### config.mk
export PLATFORM = asap7
export DESIGN_NAME = sq_age_arbiter_flat
export DESIGN_NICKNAME = d
export VERILOG_FILES = /design/src/rtl/sq_age_arbiter_if.sv /design/src/rtl/sq_age_arbiter.sv /design/src/flat_wrapper.sv
export SDC_FILE = /design/constraint.sdc
export NUM_CORES = 1
export LEC_CHECK = 0
export ABC_AREA = 1
export BUFFER_PORTS_ARGS = -buffer_cell BUFx2_ASAP7_75t_R
export CORE_MARGIN = 1.5
export CORE_UTILIZATION = 45
export CORNER = TC
export CTS_BUF_LIST = BUFx4_ASAP7_75t_R
export CTS_CLUSTER_DIAMETER = 25
export CTS_CLUSTER_SIZE = 28
export DETAILED_ROUTE_END_ITERATION = 8
export PLACE_DENSITY = 0.63
export SYNTH_ARGS = -nofsm -noshare
export SYNTH_HDL_FRONTEND = slang
export SYNTH_SLANG_ARGS = --single-unit
### constraint.sdc
# times in ps, capacitances in fF
create_clock -name clock -period 1360 [get_ports clock]
set_input_delay 204 -clock clock [delete_from_list [all_inputs] [get_ports clock]]
set_output_delay 204 -clock clock [all_outputs]
set_load 2 [all_outputs]
### src/rtl/sq_age_arbiter_if.sv
// Store-queue age arbiter bus: request/retire/flush/memory-handshake inputs
// and the registered grant, head and issued-mask outputs.
`ifndef SQ_SIZE
`define SQ_SIZE 8
`endif

interface sq_age_arbiter_if #(
  parameter int N = `SQ_SIZE
);
  localparam int IW = $clog2(N);

  logic [N-1:0]  req;
  logic          head_adv;
  logic          flush;
  logic          mem_ready;
  logic          grant_valid;
  logic [IW-1:0] grant_idx;
  logic [N-1:0]  grant_onehot;
  logic [IW-1:0] head;
  logic [N-1:0]  issued;

  modport master (
    output req, head_adv, flush, mem_ready,
    input  grant_valid, grant_idx, grant_onehot, head, issued
  );

  modport slave (
    input  req, head_adv, flush, mem_ready,
    output grant_valid, grant_idx, grant_onehot, head, issued
  );
endinterface

### src/rtl/sq_age_arbiter.sv
// Oldest-first issue arbiter for a circular store queue. Picks the eligible
// entry closest to head, holds the grant until memory accepts it, and tracks
// which entries have been issued until they retire at head.
`ifndef SQ_SIZE
`define SQ_SIZE 8
`endif

module sq_age_arbiter #(
  parameter int N = `SQ_SIZE
) (
  input logic             clock,
  input logic             reset,
  sq_age_arbiter_if.slave bus
);
  localparam int IW = $clog2(N);

  localparam logic [0:0] IDLE = 1'b0;
  localparam logic [0:0] HOLD = 1'b1;

  logic [0:0]    state_q,   state_d;
  logic [IW-1:0] gidx_q,    gidx_d;
  logic [N-1:0]  onehot_q,  onehot_d;
  logic [IW-1:0] head_q,    head_d;
  logic [N-1:0]  issued_q,  issued_d;

  logic [N-1:0]  elig;
  logic [N-1:0]  rot;
  logic [IW-1:0] src_idx;
  logic [IW-1:0] sel_off;
  logic [IW-1:0] sel_idx;
  logic [N-1:0]  sel_onehot;

  // Age-ordered selection: rotate so head sits at bit 0, take the lowest
  // set bit, then rotate the index back. Index sums wrap because N is 2^k.
  always_comb begin
    elig       = bus.req & ~issued_q;
    rot        = '0;
    src_idx    = '0;
    sel_off    = '0;
    sel_onehot = '0;
    for (int k = 0; k < N; k++) begin
      src_idx = IW'(k) + head_q;
      rot[k]  = elig[src_idx];
    end
    for (int k = N - 1; k >= 0; k--) begin
      if (rot[k]) sel_off = IW'(k);
    end
    sel_idx             = sel_off + head_q;
    sel_onehot[sel_idx] = 1'b1;
  end

  // Next-state: flush squashes everything; otherwise retire at head first
  // so that a handshake setting the same issued bit takes precedence.
  always_comb begin
    state_d  = state_q;
    gidx_d   = gidx_q;
    onehot_d = onehot_q;
    head_d   = head_q;
    issued_d = issued_q;
    if (bus.flush) begin
      state_d  = IDLE;
      onehot_d = '0;
      head_d   = '0;
      issued_d = '0;
    end else begin
      if (bus.head_adv) begin
        issued_d[head_q] = 1'b0;
        head_d           = head_q + 1'b1;
      end
      case (state_q)
        IDLE: begin
          if (elig != '0) begin
            state_d  = HOLD;
            gidx_d   = sel_idx;
            onehot_d = sel_onehot;
          end
        end
        HOLD: begin
          if (bus.mem_ready) begin
            state_d          = IDLE;
            onehot_d         = '0;
            issued_d[gidx_q] = 1'b1;
          end
        end
        default: begin
          state_d  = IDLE;
          onehot_d = '0;
        end
      endcase
    end
  end

  // State registers with asynchronous active-low reset.
  always_ff @(posedge clock or negedge reset) begin
    if (!reset) begin
      state_q  <= IDLE;
      gidx_q   <= '0;
      onehot_q <= '0;
      head_q   <= '0;
      issued_q <= '0;
    end else begin
      state_q  <= state_d;
      gidx_q   <= gidx_d;
      onehot_q <= onehot_d;
      head_q   <= head_d;
      issued_q <= issued_d;
    end
  end

  assign bus.grant_valid  = (state_q == HOLD);
  assign bus.grant_idx    = gidx_q;
  assign bus.grant_onehot = onehot_q;
  assign bus.head         = head_q;
  assign bus.issued       = issued_q;
endmodule
### src/flat_wrapper.sv
// flat-port wrapper written by rule: the top's interface ports become plain ports
module sq_age_arbiter_flat 
#(
  parameter int N = `SQ_SIZE
)
  (clock, reset, bus_req, bus_head_adv, bus_flush, bus_mem_ready, bus_grant_valid, bus_grant_idx, bus_grant_onehot, bus_head, bus_issued);
  sq_age_arbiter_if #(.N(N)) bus_i ();
  input logic clock;
  input logic reset;
  input wire logic [$bits(bus_i.req)-1:0] bus_req;
  input wire logic [$bits(bus_i.head_adv)-1:0] bus_head_adv;
  input wire logic [$bits(bus_i.flush)-1:0] bus_flush;
  input wire logic [$bits(bus_i.mem_ready)-1:0] bus_mem_ready;
  output wire logic [$bits(bus_i.grant_valid)-1:0] bus_grant_valid;
  output wire logic [$bits(bus_i.grant_idx)-1:0] bus_grant_idx;
  output wire logic [$bits(bus_i.grant_onehot)-1:0] bus_grant_onehot;
  output wire logic [$bits(bus_i.head)-1:0] bus_head;
  output wire logic [$bits(bus_i.issued)-1:0] bus_issued;
  assign bus_i.req = bus_req;
  assign bus_i.head_adv = bus_head_adv;
  assign bus_i.flush = bus_flush;
  assign bus_i.mem_ready = bus_mem_ready;
  assign bus_grant_valid = bus_i.grant_valid;
  assign bus_grant_idx = bus_i.grant_idx;
  assign bus_grant_onehot = bus_i.grant_onehot;
  assign bus_head = bus_i.head;
  assign bus_issued = bus_i.issued;
  sq_age_arbiter #(.N(N)) u_core (.clock(clock), .reset(reset), .bus(bus_i));
endmodule
==> impl_metrics.json, run 1 <==
{
  "grt_setup_unrepaired": "false",
  "critPathRequiredTime_ps": 1398,
  "drive_above_1_share_pct": 21.8,
  "hold_viol": 0,
  "power_density_nw_per_um2": 1690,
  "area_delta_synth_final_pct": 13.1,
  "cts_setup_buffers": 0,
  "min_path_type": "reg -> reg",
  "clkSlewWorstSetupHoldPaths_ps": 26,
  "regToRegEndpoint": "u_core.bus.grant_idx[2]",
  "syn_area_um2": 34.1,
  "first_pass_iters": 3,
  "routed.top_layer": "M5",
  "reg2reg_depth": 16,
  "routabilityCongestion": 0.545,
  "ios": 36,
  "worstSetupPathType": "reg -> reg",
  "async_flop_share_pct": 100,
  "final_core_util_pct": 53.2,
  "maxCapViolCount": 0,
  "setup_tns_ps": 0,
  "instances_no_fill": 397,
  "worst-path-max-fanout": 14,
  "grt_pass1_wl_um": 1180,
  "relSlewSlack_pct": 46.0,
  "core.rowCount": 31,
  "fin_crit_ps": 590,
  "ant_nets": 0,
  "syn_inst": 282,
  "cp_data_arrival_time_ps": 628,
  "wl_um": 701,
  "grt_pass1_vias": 2428,
  "wl_per_cell_um": 1.77,
  "io_buffers": 35,
  "skew_ps": 3.10,
  "yosysWarnings": 1,
  "grt-ovfl-total": 0,
  "ir_drop_mv": 0.528,
  "ctsHtreeMaxLevel": 1,
  "whs_endpoint": "u_core.bus.grant_onehot[1]",
  "routed_via_density": 6.49,
  "worstMarginPinSlew_ps": 173,
  "grt_max_degree": 26,
  "drc": 0,
  "die_area_um2": 137,
  "m2_length_um": 283,
  "hpwl_um": 587,
  "ys_types": 31,
  "start_util_pct": 47.1,
  "nFillCells": 452,
  "worstHoldStart": "u_core.bus.grant_onehot[1]",
  "p_leak_uw": 0.0267,
  "finalCritPeriodShare_pct": 43.4,
  "hold_depth": 3,
  "dieHeight_um": 11.7,
  "synth_ff_type": "DFFASRHQNx1",
  "yosys.area_share.simple_pct": 25.6,
  "num-nets-final": 350,
  "wl_m3_um": 355,
  "diodes": 0,
  "routed-wl-m4_um": 37,
  "ys_ff_latch": 23,
  "hold_slack_ps": 71.1,
  "setup_violations": 0,
  "fmax_mhz": 1700,
  "fp.dieW_um": 11.7,
  "drt-initial-drc-count": 19,
  "synth-compound-area-share_pct": 34.7,
  "avgSynthCellArea_um2": 0.121,
  "r2r_slack_ps": 770,
  "dp.cells": 393,
  "clk_latency_ps": 54,
  "vias": 2576,
  "hold_buffers": 0,
  "numCtsBuffers": 3,
  "status": "finished, final reports clean",
  "seq_area_frac_synth_pct": 25.6,
  "cts_tree": "built",
  "cts.sinks": 23,
  "grt_usage_pct": 6.49,
  "coreArea_um2": 72.3,
  "synth_xor_area_share_pct": 2.35,
  "cts_resized": 0,
  "slew_viol_final": 0,
  "clockBufferDepth": 2,
  "synth-adder-area-share_pct": 0.599,
  "r2r-start": "u_core.bus.head[1]",
  "clock-root-buffer": "BUFx4",
  "synth_comb_area_leader": "compound AO/OA/AOI/OAI gates",
  "end_kind": "register",
  "critPathLaunchType": "register"
}
-- registers in the layout, summed over array words and instances, names as in the netlist --
register                 flops
u_core.bus.grant_idx         3
u_core.bus.grant_onehot      8
u_core.bus.grant_valid       1
u_core.bus.head              3
u_core.bus.issued            8
-- power by group --
group | switching, uW | internal, uW
Sequential | 2.71 | 15.2
Clock | 6.25 | 4.22
Combinational | 24.1 | 12.7
Total | 33.1 | 32.1
-- synth_stat cells, types with 2 or more instances --
cell         instances  area share (%)
INVx1               46             5.9
OAI21x1             34              12
NAND2x1             36             9.2
BUFx6f               6             2.6
AND2x2               6             1.5
OA21x2              11             3.3
AND4x1               2            0.60
NAND2x2              2            0.86
INVx2                2            0.34
AND5x1               4             1.4
NAND3x2              2             1.7
AO21x1              18             4.6
OR5x1                4             1.4
XOR2x2               4             1.9
INVx3                3            0.64
AO22x1               2            0.77
AOI21x1             42              14
AND3x1               2            0.51
NOR2x1              17             4.4
DFFASRHQNx1         23              26
NAND3x1              6             2.8
-- worst max-delay path: stages (launching register included) --
cell and delay, ps:
DFFASRHQNx1 134, INVx3 49, NAND2x1 33, AND2x2 37, INVx2 16, OA21x2 20
AO21x1 34, INVx1 18, OAI21x1 20, NAND3x2 27, FAx1 31, XOR2x2 49
INVx1 12, NAND3x1 33, INVx3 17, OAI21x1 16, OA21x2 23
-- per-layer routing --
layer / track usage, % / vias to the layer above
M1: - / 1011
M2: 15.1 / 1428
M3: 13.4 / 103
M4: 1.29 / 34
M5: 1.60 / 0
M6: 0 / 0
M7: 0 / -
-- how the worst max path moves through the flow --
| stage | slack (ps) | start | depth (start not counted) | endpoint |
|---|---|---|---|---|
| after floorplan | 811 | bus_req[6] | 16 | u_core.bus.grant_idx[2] |
| after global placement | 754 | bus_req[1] | 16 | u_core.bus.grant_idx[2] |
| after detailed placement | 749 | bus_req[1] | 16 | u_core.bus.grant_idx[2] |
| after CTS | 771 | u_core.bus.head[1] | 16 | u_core.bus.grant_idx[2] |
| after global routing | 749 | u_core.bus.head[1] | 16 | u_core.bus.grant_idx[2] |
| final | 770 | u_core.bus.head[1] | 16 | u_core.bus.grant_idx[2] |
-- stage by stage --
| stage | instance area [um2] | total power [uW] | worst slack (ps) |
|---|---|---|---|
| after detailed placement | 38.1 | 55.2 | 749 |
| after CTS | 38.5 | 65.6 | 771 |
| after global placement | 38.1 | 55.1 | 754 |
| after floorplan | 35.0 | 49.6 | 811 |
| after global routing | 38.5 | 68.4 | 749 |
| final | 38.5 | 65.2 | 770 |
-- kinds of logic after synthesis --
logic type,count (synthesis)
other cells,1
simple gates,84
buf+inv,61
compound gates,107
flops,23
xor+xnor,5
fa+ha+maj,1
-- area by class of cell --
type | instances | area, um2 | share of cell area, %
inverters | 52 | 2.43 | 6.32
repair buffers | 36 | 2.64 | 6.85
tie cells | 23 | 1.01 | 2.61
flip-flops and latches | 23 | 8.72 | 22.6
clock inverters | 1 | 0.0583 | 0.151
multi-input cells | 197 | 21.5 | 55.9
well taps | 62 | 1.81 | 4.70
clock buffers | 3 | 0.306 | 0.795
-- placed cells by master (no fill, tap or decap) --
cell type,n
AND4x1,2
AND5x1,4
NAND3x2,2
NOR2x2,1
NAND2x2,2
AO21x1,18
AND2x2,6
TIEHIx1,23
BUFx2,35
AO22x1,2
AND3x1,2
NAND3x1,6
INVx1,46
AOI21x1,42
XOR2x2,4
OR5x1,4
FAx1,1
BUFx3,1
INVx2,3
BUFx4,3
XNOR2x2,1
OA21x2,11
INVx3,3
NOR2x1,17
INVx4,1
OAI21x1,34
NAND2x1,36
NOR3x1,1
DFFASRHQNx1,23
OR3x1,1
(Power assumes the default switching activity.)
==> inputs of run 2 (changes only) <==
Settings changed: ABC_AREA 1 to 0, PLACE_DENSITY 0.63 to 0.64.
Clock period 1360 ps to 619 ps, I/O delays scaled along.
==> impl_metrics.json, run 2 <==
{
  "fin_crit_ps": 529,
  "syn_inst": 237,
  "ys_ff_latch": 23,
  "vias": 2348,
  "synth_ff_type": "DFFASRHQNx1",
  "grt_pass1_wl_um": 1060,
  "ir_drop_mv": 1.12,
  "setup_violations": 0,
  "worstMarginPinSlew_ps": 113,
  "power_density_nw_per_um2": 4200,
  "die_area_um2": 127,
  "numCtsBuffers": 3,
  "routabilityCongestion": 0.534,
  "crit_start": "u_core.bus.head[0]",
  "diodes": 0,
  "slowest_stage": "FAx1",
  "worstSetupPathType": "reg -> reg",
  "grt_setup_unrepaired": "false",
  "async_flop_share_pct": 100,
  "num-nets-final": 304,
  "cts.sinks": 23,
  "drive_above_1_share_pct": 34.9,
  "relSlewSlack_pct": 64.7,
  "hold_slack_ps": 47.2,
  "max_stage_delay_ps": 62,
  "ios": 36,
  "fp.dieW_um": 11.3,
  "grt-ovfl-total": 0,
  "ctsHtreeMaxLevel": 1,
  "cts_resized": 0,
  "wl_per_cell_um": 1.88,
  "syn_area_um2": 30.8,
  "final_core_util_pct": 52.8,
  "dp.cells": 345,
  "hold_viol": 0,
  "hpwl_um": 534,
  "setup_tns_ps": 0,
  "coreArea_um2": 66.9,
  "skew_ps": 2.97,
  "cts_setup_buffers": 0,
  "mostFrequentLayoutCells": "BUFx2 (35), INVx1 (23), DFFASRHQNx1 (23), TIEHIx1 (23), OR3x1 (19)",
  "routed_via_density": 6.73,
  "wl_um": 655,
  "io_buffers": 35,
  "clockBufferDepth": 2,
  "r2r_slack_ps": 90,
  "end_kind": "register",
  "critPathRequiredTime_ps": 669,
  "worst-path-max-fanout": 33,
  "first_pass_iters": 4,
  "finalCritPeriodShare_pct": 85.5,
  "synthTopCellsByCount": "DFFASRHQNx1 (23), INVx1 (23), OR3x1 (19)",
  "p_leak_uw": 0.0239,
  "clock-root-buffer": "BUFx4",
  "final_common_cell": "BUFx2",
  "regToRegEndpoint": "u_core.bus.grant_onehot[7]",
  "critPathLaunchType": "register",
  "ys_types": 32,
  "dieHeight_um": 11.3,
  "status": "finished, final reports clean",
  "seq_area_frac_synth_pct": 28.3,
  "drc": 0,
  "reg2reg_depth": 13,
  "grt_pass1_vias": 2154,
  "hold_buffers": 0,
  "yosysTopAreaCell": "DFFASRHQNx1",
  "r2r-start": "u_core.bus.head[0]",
  "synth_top_area_share_pct": 28.3,
  "start_util_pct": 46.1,
  "clkSlewWorstSetupHoldPaths_ps": 24,
  "grt_max_degree": 34,
  "cp_common_cell": "OA21x2",
  "slew_viol_final": 0,
  "grt_usage_pct": 6.48,
  "drt-initial-drc-count": 76,
  "min_path_type": "in -> async",
  "path_cells": "BUFx3 -> INVx2 -> AO211x2 -> OAI21x1 -> OA21x2 -> OA31x2 -> OA211x2 -> OA21x2 -> OR3x1 -> FAx1 -> INVx1 -> NOR2x1 -> AO32x1",
  "cts_tree": "built",
  "ant_nets": 0,
  "avgSynthCellArea_um2": 0.130,
  "maxCapViolCount": 0,
  "core.rowCount": 30,
  "cp_data_arrival_time_ps": 579,
  "instances_no_fill": 349,
  "fmax_mhz": 1890,
  "area_delta_synth_final_pct": 14.6,
  "yosys-top-cells-area": "DFFASRHQNx1 (28%), OR3x1 (5.4%), OA21x2 (4.3%)",
  "yosysWarnings": 1,
  "clk_latency_ps": 53
}
[run 2: cell count changes after synthesis, sizes merged, moves of 5 or more]
cell	delta
OAI21	-29
AOI211	+5
OR3	+18
AO21	-6
AO32	+8
OA211	+10
AOI21	-35
OR2	+5
AND2	+6
INV	-27
OR4	+6
XNOR2	+7
AND3	+8
NAND2	-21
[run 2: worst max-delay path by stage]
stage	to	cells after the start
after global routing	u_core.bus.grant_onehot[7]	13
after global placement	u_core.bus.grant_onehot[5]	13
after floorplan	u_core.bus.grant_onehot[4]	13
after detailed placement	u_core.bus.grant_onehot[5]	13
after CTS	u_core.bus.grant_onehot[7]	13
final	u_core.bus.grant_onehot[7]	13
[run 2: critical path, delay by kind of cell, from the launching register on]
kind	cells	cell delay, ps
flip-flops	1	58
AO/OA/AOI/OAI	7	212
adder cells (fa/ha/maj)	1	62
AND/OR/NAND/NOR	2	58
buffers and inverters	3	124
[run 2: kinds of logic after synthesis]
logic type,count (synthesis),share of synthesized area (%)
other,1,0.142
AO/OA/AOI/OAI,65,25.3
AND/OR/NAND/NOR,100,32.3
flip-flops,23,28.3
buffers and inverters,37,8.13
adder cells (fa/ha/maj),1,0.662
XOR/XNOR,10,5.20
[run 2: area by class of cell]
type	count	area, um2
Inverter	25	1.12
Sequential cell	23	8.72
Fill cell	412	31.6
Tie cell	23	1.01
Clock buffer	3	0.306
Multi-Input combinational cell	176	19.6
Clock inverter	1	0.0583
Tap cell	60	1.75
Timing Repair Buffer	38	2.81
[run 2: power breakdown]
group	switching, uW	internal (uW)	leakage [uW]
clock	13.7	9.26	0.000409
combinational	46.6	37.4	0.0201
sequential	6.48	35.0	0.00345
[run 2: routing by layer]
layer  wire length (um)  global-route usage, %  up-vias
M5                   18                   1.33        0
M7                    0                      0        -
M1                    -                      -      915
M4                   51                   1.96       21
M3                  328                   13.4      127
M6                    0                      0        0
M2                  256                   14.6     1285
[run 2: per-stage QoR]
step | instance area, um2 | setup slack, ps | power [uW]
5_1_grt | 35.3 | 71.3 | 155
4_1_cts | 35.3 | 92.5 | 149
2_1_floorplan | 31.8 | 137 | 115
3_3_place_gp | 35.0 | 96.4 | 126
3_5_place_dp | 35.0 | 94.3 | 127
6_report | 35.3 | 89.7 | 148
==> inputs of run 3 (changes only) <==
Settings changed: ABC_AREA 0 to default, SETUP_SLACK_MARGIN from default to 40.0.
Clock period 619 ps to 660 ps, I/O delays scaled along.
==> impl_metrics.json, run 3 (synthesized netlist as in run 2, its figures left out) <==
{
  "ir_drop_mv": 1.18,
  "worstPathBufferInverterCount": 2,
  "min_path_type": "in -> async",
  "wl_um": 629,
  "r2r_slack_ps": 111,
  "hold_viol": 0,
  "fmax_mhz": 1820,
  "worstMarginPinSlew_ps": 154,
  "finalCritPeriodShare_pct": 83.2,
  "clkSlewWorstSetupHoldPaths_ps": 24,
  "critical_path_depth": 13,
  "hpwl_um": 509,
  "grt_setup_unrepaired": "false",
  "slowest_stage": "DFFASRHQNx1",
  "routabilityCongestion": 0.566,
  "drc": 0,
  "ant_nets": 0,
  "final_common_cell": "BUFx2",
  "reg2reg_depth": 13,
  "drive_above_1_share_pct": 34.9,
  "end_kind": "register",
  "cts_tree": "built",
  "core.rowCount": 30,
  "critPathLaunchType": "register",
  "clock-root-buffer": "BUFx4",
  "p_leak_uw": 0.0239,
  "numCtsBuffers": 3,
  "dp.cells": 345,
  "multi_input_comb_area_um2": 19.6,
  "ctsHtreeMaxLevel": 1,
  "start_util_pct": 46.1,
  "grt_pass1_wl_um": 1020,
  "dieHeight_um": 11.3,
  "grt_max_degree": 24,
  "worstSetupPathType": "reg -> reg",
  "hold_buffers": 0,
  "grt_pass1_vias": 2103,
  "cts_resized": 0,
  "diodes": 0,
  "fp.dieW_um": 11.3,
  "drt-initial-drc-count": 45,
  "cts.sinks": 23,
  "power_density_nw_per_um2": 3940,
  "clockBufferDepth": 2,
  "first_pass_iters": 2,
  "relSlewSlack_pct": 51.9,
  "grt-ovfl-total": 0,
  "ios": 36,
  "clk_latency_ps": 54,
  "die_area_um2": 127,
  "vias": 2334,
  "cp_data_arrival_time_ps": 600,
  "slew_viol_final": 0,
  "skew_ps": 4.01,
  "area.sequential_um2": 8.72,
  "area_delta_synth_final_pct": 14.6,
  "routed_via_density": 6.69,
  "status": "finished, final reports clean",
  "instances_no_fill": 349,
  "mostFrequentLayoutCells": "BUFx2 (35), INVx1 (23), DFFASRHQNx1 (23), TIEHIx1 (23), OR3x1 (19)",
  "wl_per_cell_um": 1.80,
  "num-nets-final": 304,
  "setup_tns_ps": 0,
  "cts_setup_buffers": 0,
  "io_buffers": 35,
  "setup_violations": 0,
  "max_stage_delay_ps": 107,
  "crit_family": "compound AO/OA/AOI/OAI gates",
  "path_cells": "BUFx3 -> AND3x1 -> AOI211x1 -> OR3x1 -> OA21x2 -> OA31x2 -> OA211x2 -> OA21x2 -> OR3x1 -> FAx1 -> INVx1 -> NOR2x1 -> AO32x1",
  "maxCapViolCount": 0,
  "fin_crit_ps": 549,
  "grt_usage_pct": 6.23,
  "critPathRequiredTime_ps": 711,
  "nFillCells": 366,
  "coreArea_um2": 66.9,
  "r2r-start": "u_core.bus.head[0]",
  "worst-path-max-fanout": 14,
  "regToRegEndpoint": "u_core.bus.grant_onehot[3]"
}
==> run 3: worst max path at each step <==
| stage | to | from | slack [ps] |
|---|---|---|---|
| finish | u_core.bus.grant_onehot[3] | u_core.bus.head[0] | 111 |
| global route | u_core.bus.grant_onehot[7] | u_core.bus.head[0] | 83 |
| CTS | u_core.bus.grant_onehot[3] | u_core.bus.head[0] | 108 |
| detailed placement | u_core.bus.grant_onehot[3] | u_core.bus.head[0] | 111 |
| global placement | u_core.bus.grant_onehot[3] | u_core.bus.head[0] | 114 |
| floorplan | u_core.bus.grant_onehot[4] | u_core.bus.head[1] | 178 |
==> run 3: area by class of cell <==
| class | instances | share of cell area, % |
|---|---|---|
| flip-flops and latches | 23 | 24.7 |
| multi-input cells | 176 | 55.4 |
| tie cells | 23 | 2.85 |
| inverters | 25 | 3.18 |
| clock inverters | 1 | 0.165 |
| clock buffers | 3 | 0.866 |
| well taps | 60 | 4.95 |
| repair buffers | 38 | 7.96 |
==> run 3: per-layer routing <==
layer | vias to the layer above | global-route usage (%) | wire length [um]
M4 | 21 | 2.18 | 55
M1 | 915 | - | -
M5 | 0 | 0.830 | 10
M7 | - | 0 | 0
M2 | 1268 | 14.0 | 242
M3 | 130 | 13.0 | 320
M6 | 0 | 0 | 0
==> run 3: report_power, final <==
group          total [uW]  leakage [uW]  switching [uW]  internal [uW]
sequential           39.7       0.00345            6.88           32.8
combinational        77.9        0.0200            42.8           35.1
clock                21.5      0.000409            12.8           8.68
==> run 3: through the flow <==
| stage | util, % | power (uW) | hold WS [ps] | instance area (um2) | setup slack (ps) |
|---|---|---|---|---|---|
| finish | 52.8 | 139 | 56.6 | 35.3 | 111 |
| global route | 52.8 | 145 | 56.9 | 35.3 | 82.8 |
| CTS | 52.8 | 140 | 57.4 | 35.3 | 108 |
| detailed placement | 52.3 | 118 | 68.4 | 35.0 | 111 |
| global placement | 52.3 | 118 | 67.9 | 35.0 | 114 |
| floorplan | - | 108 | 76.0 | 31.8 | 178 |
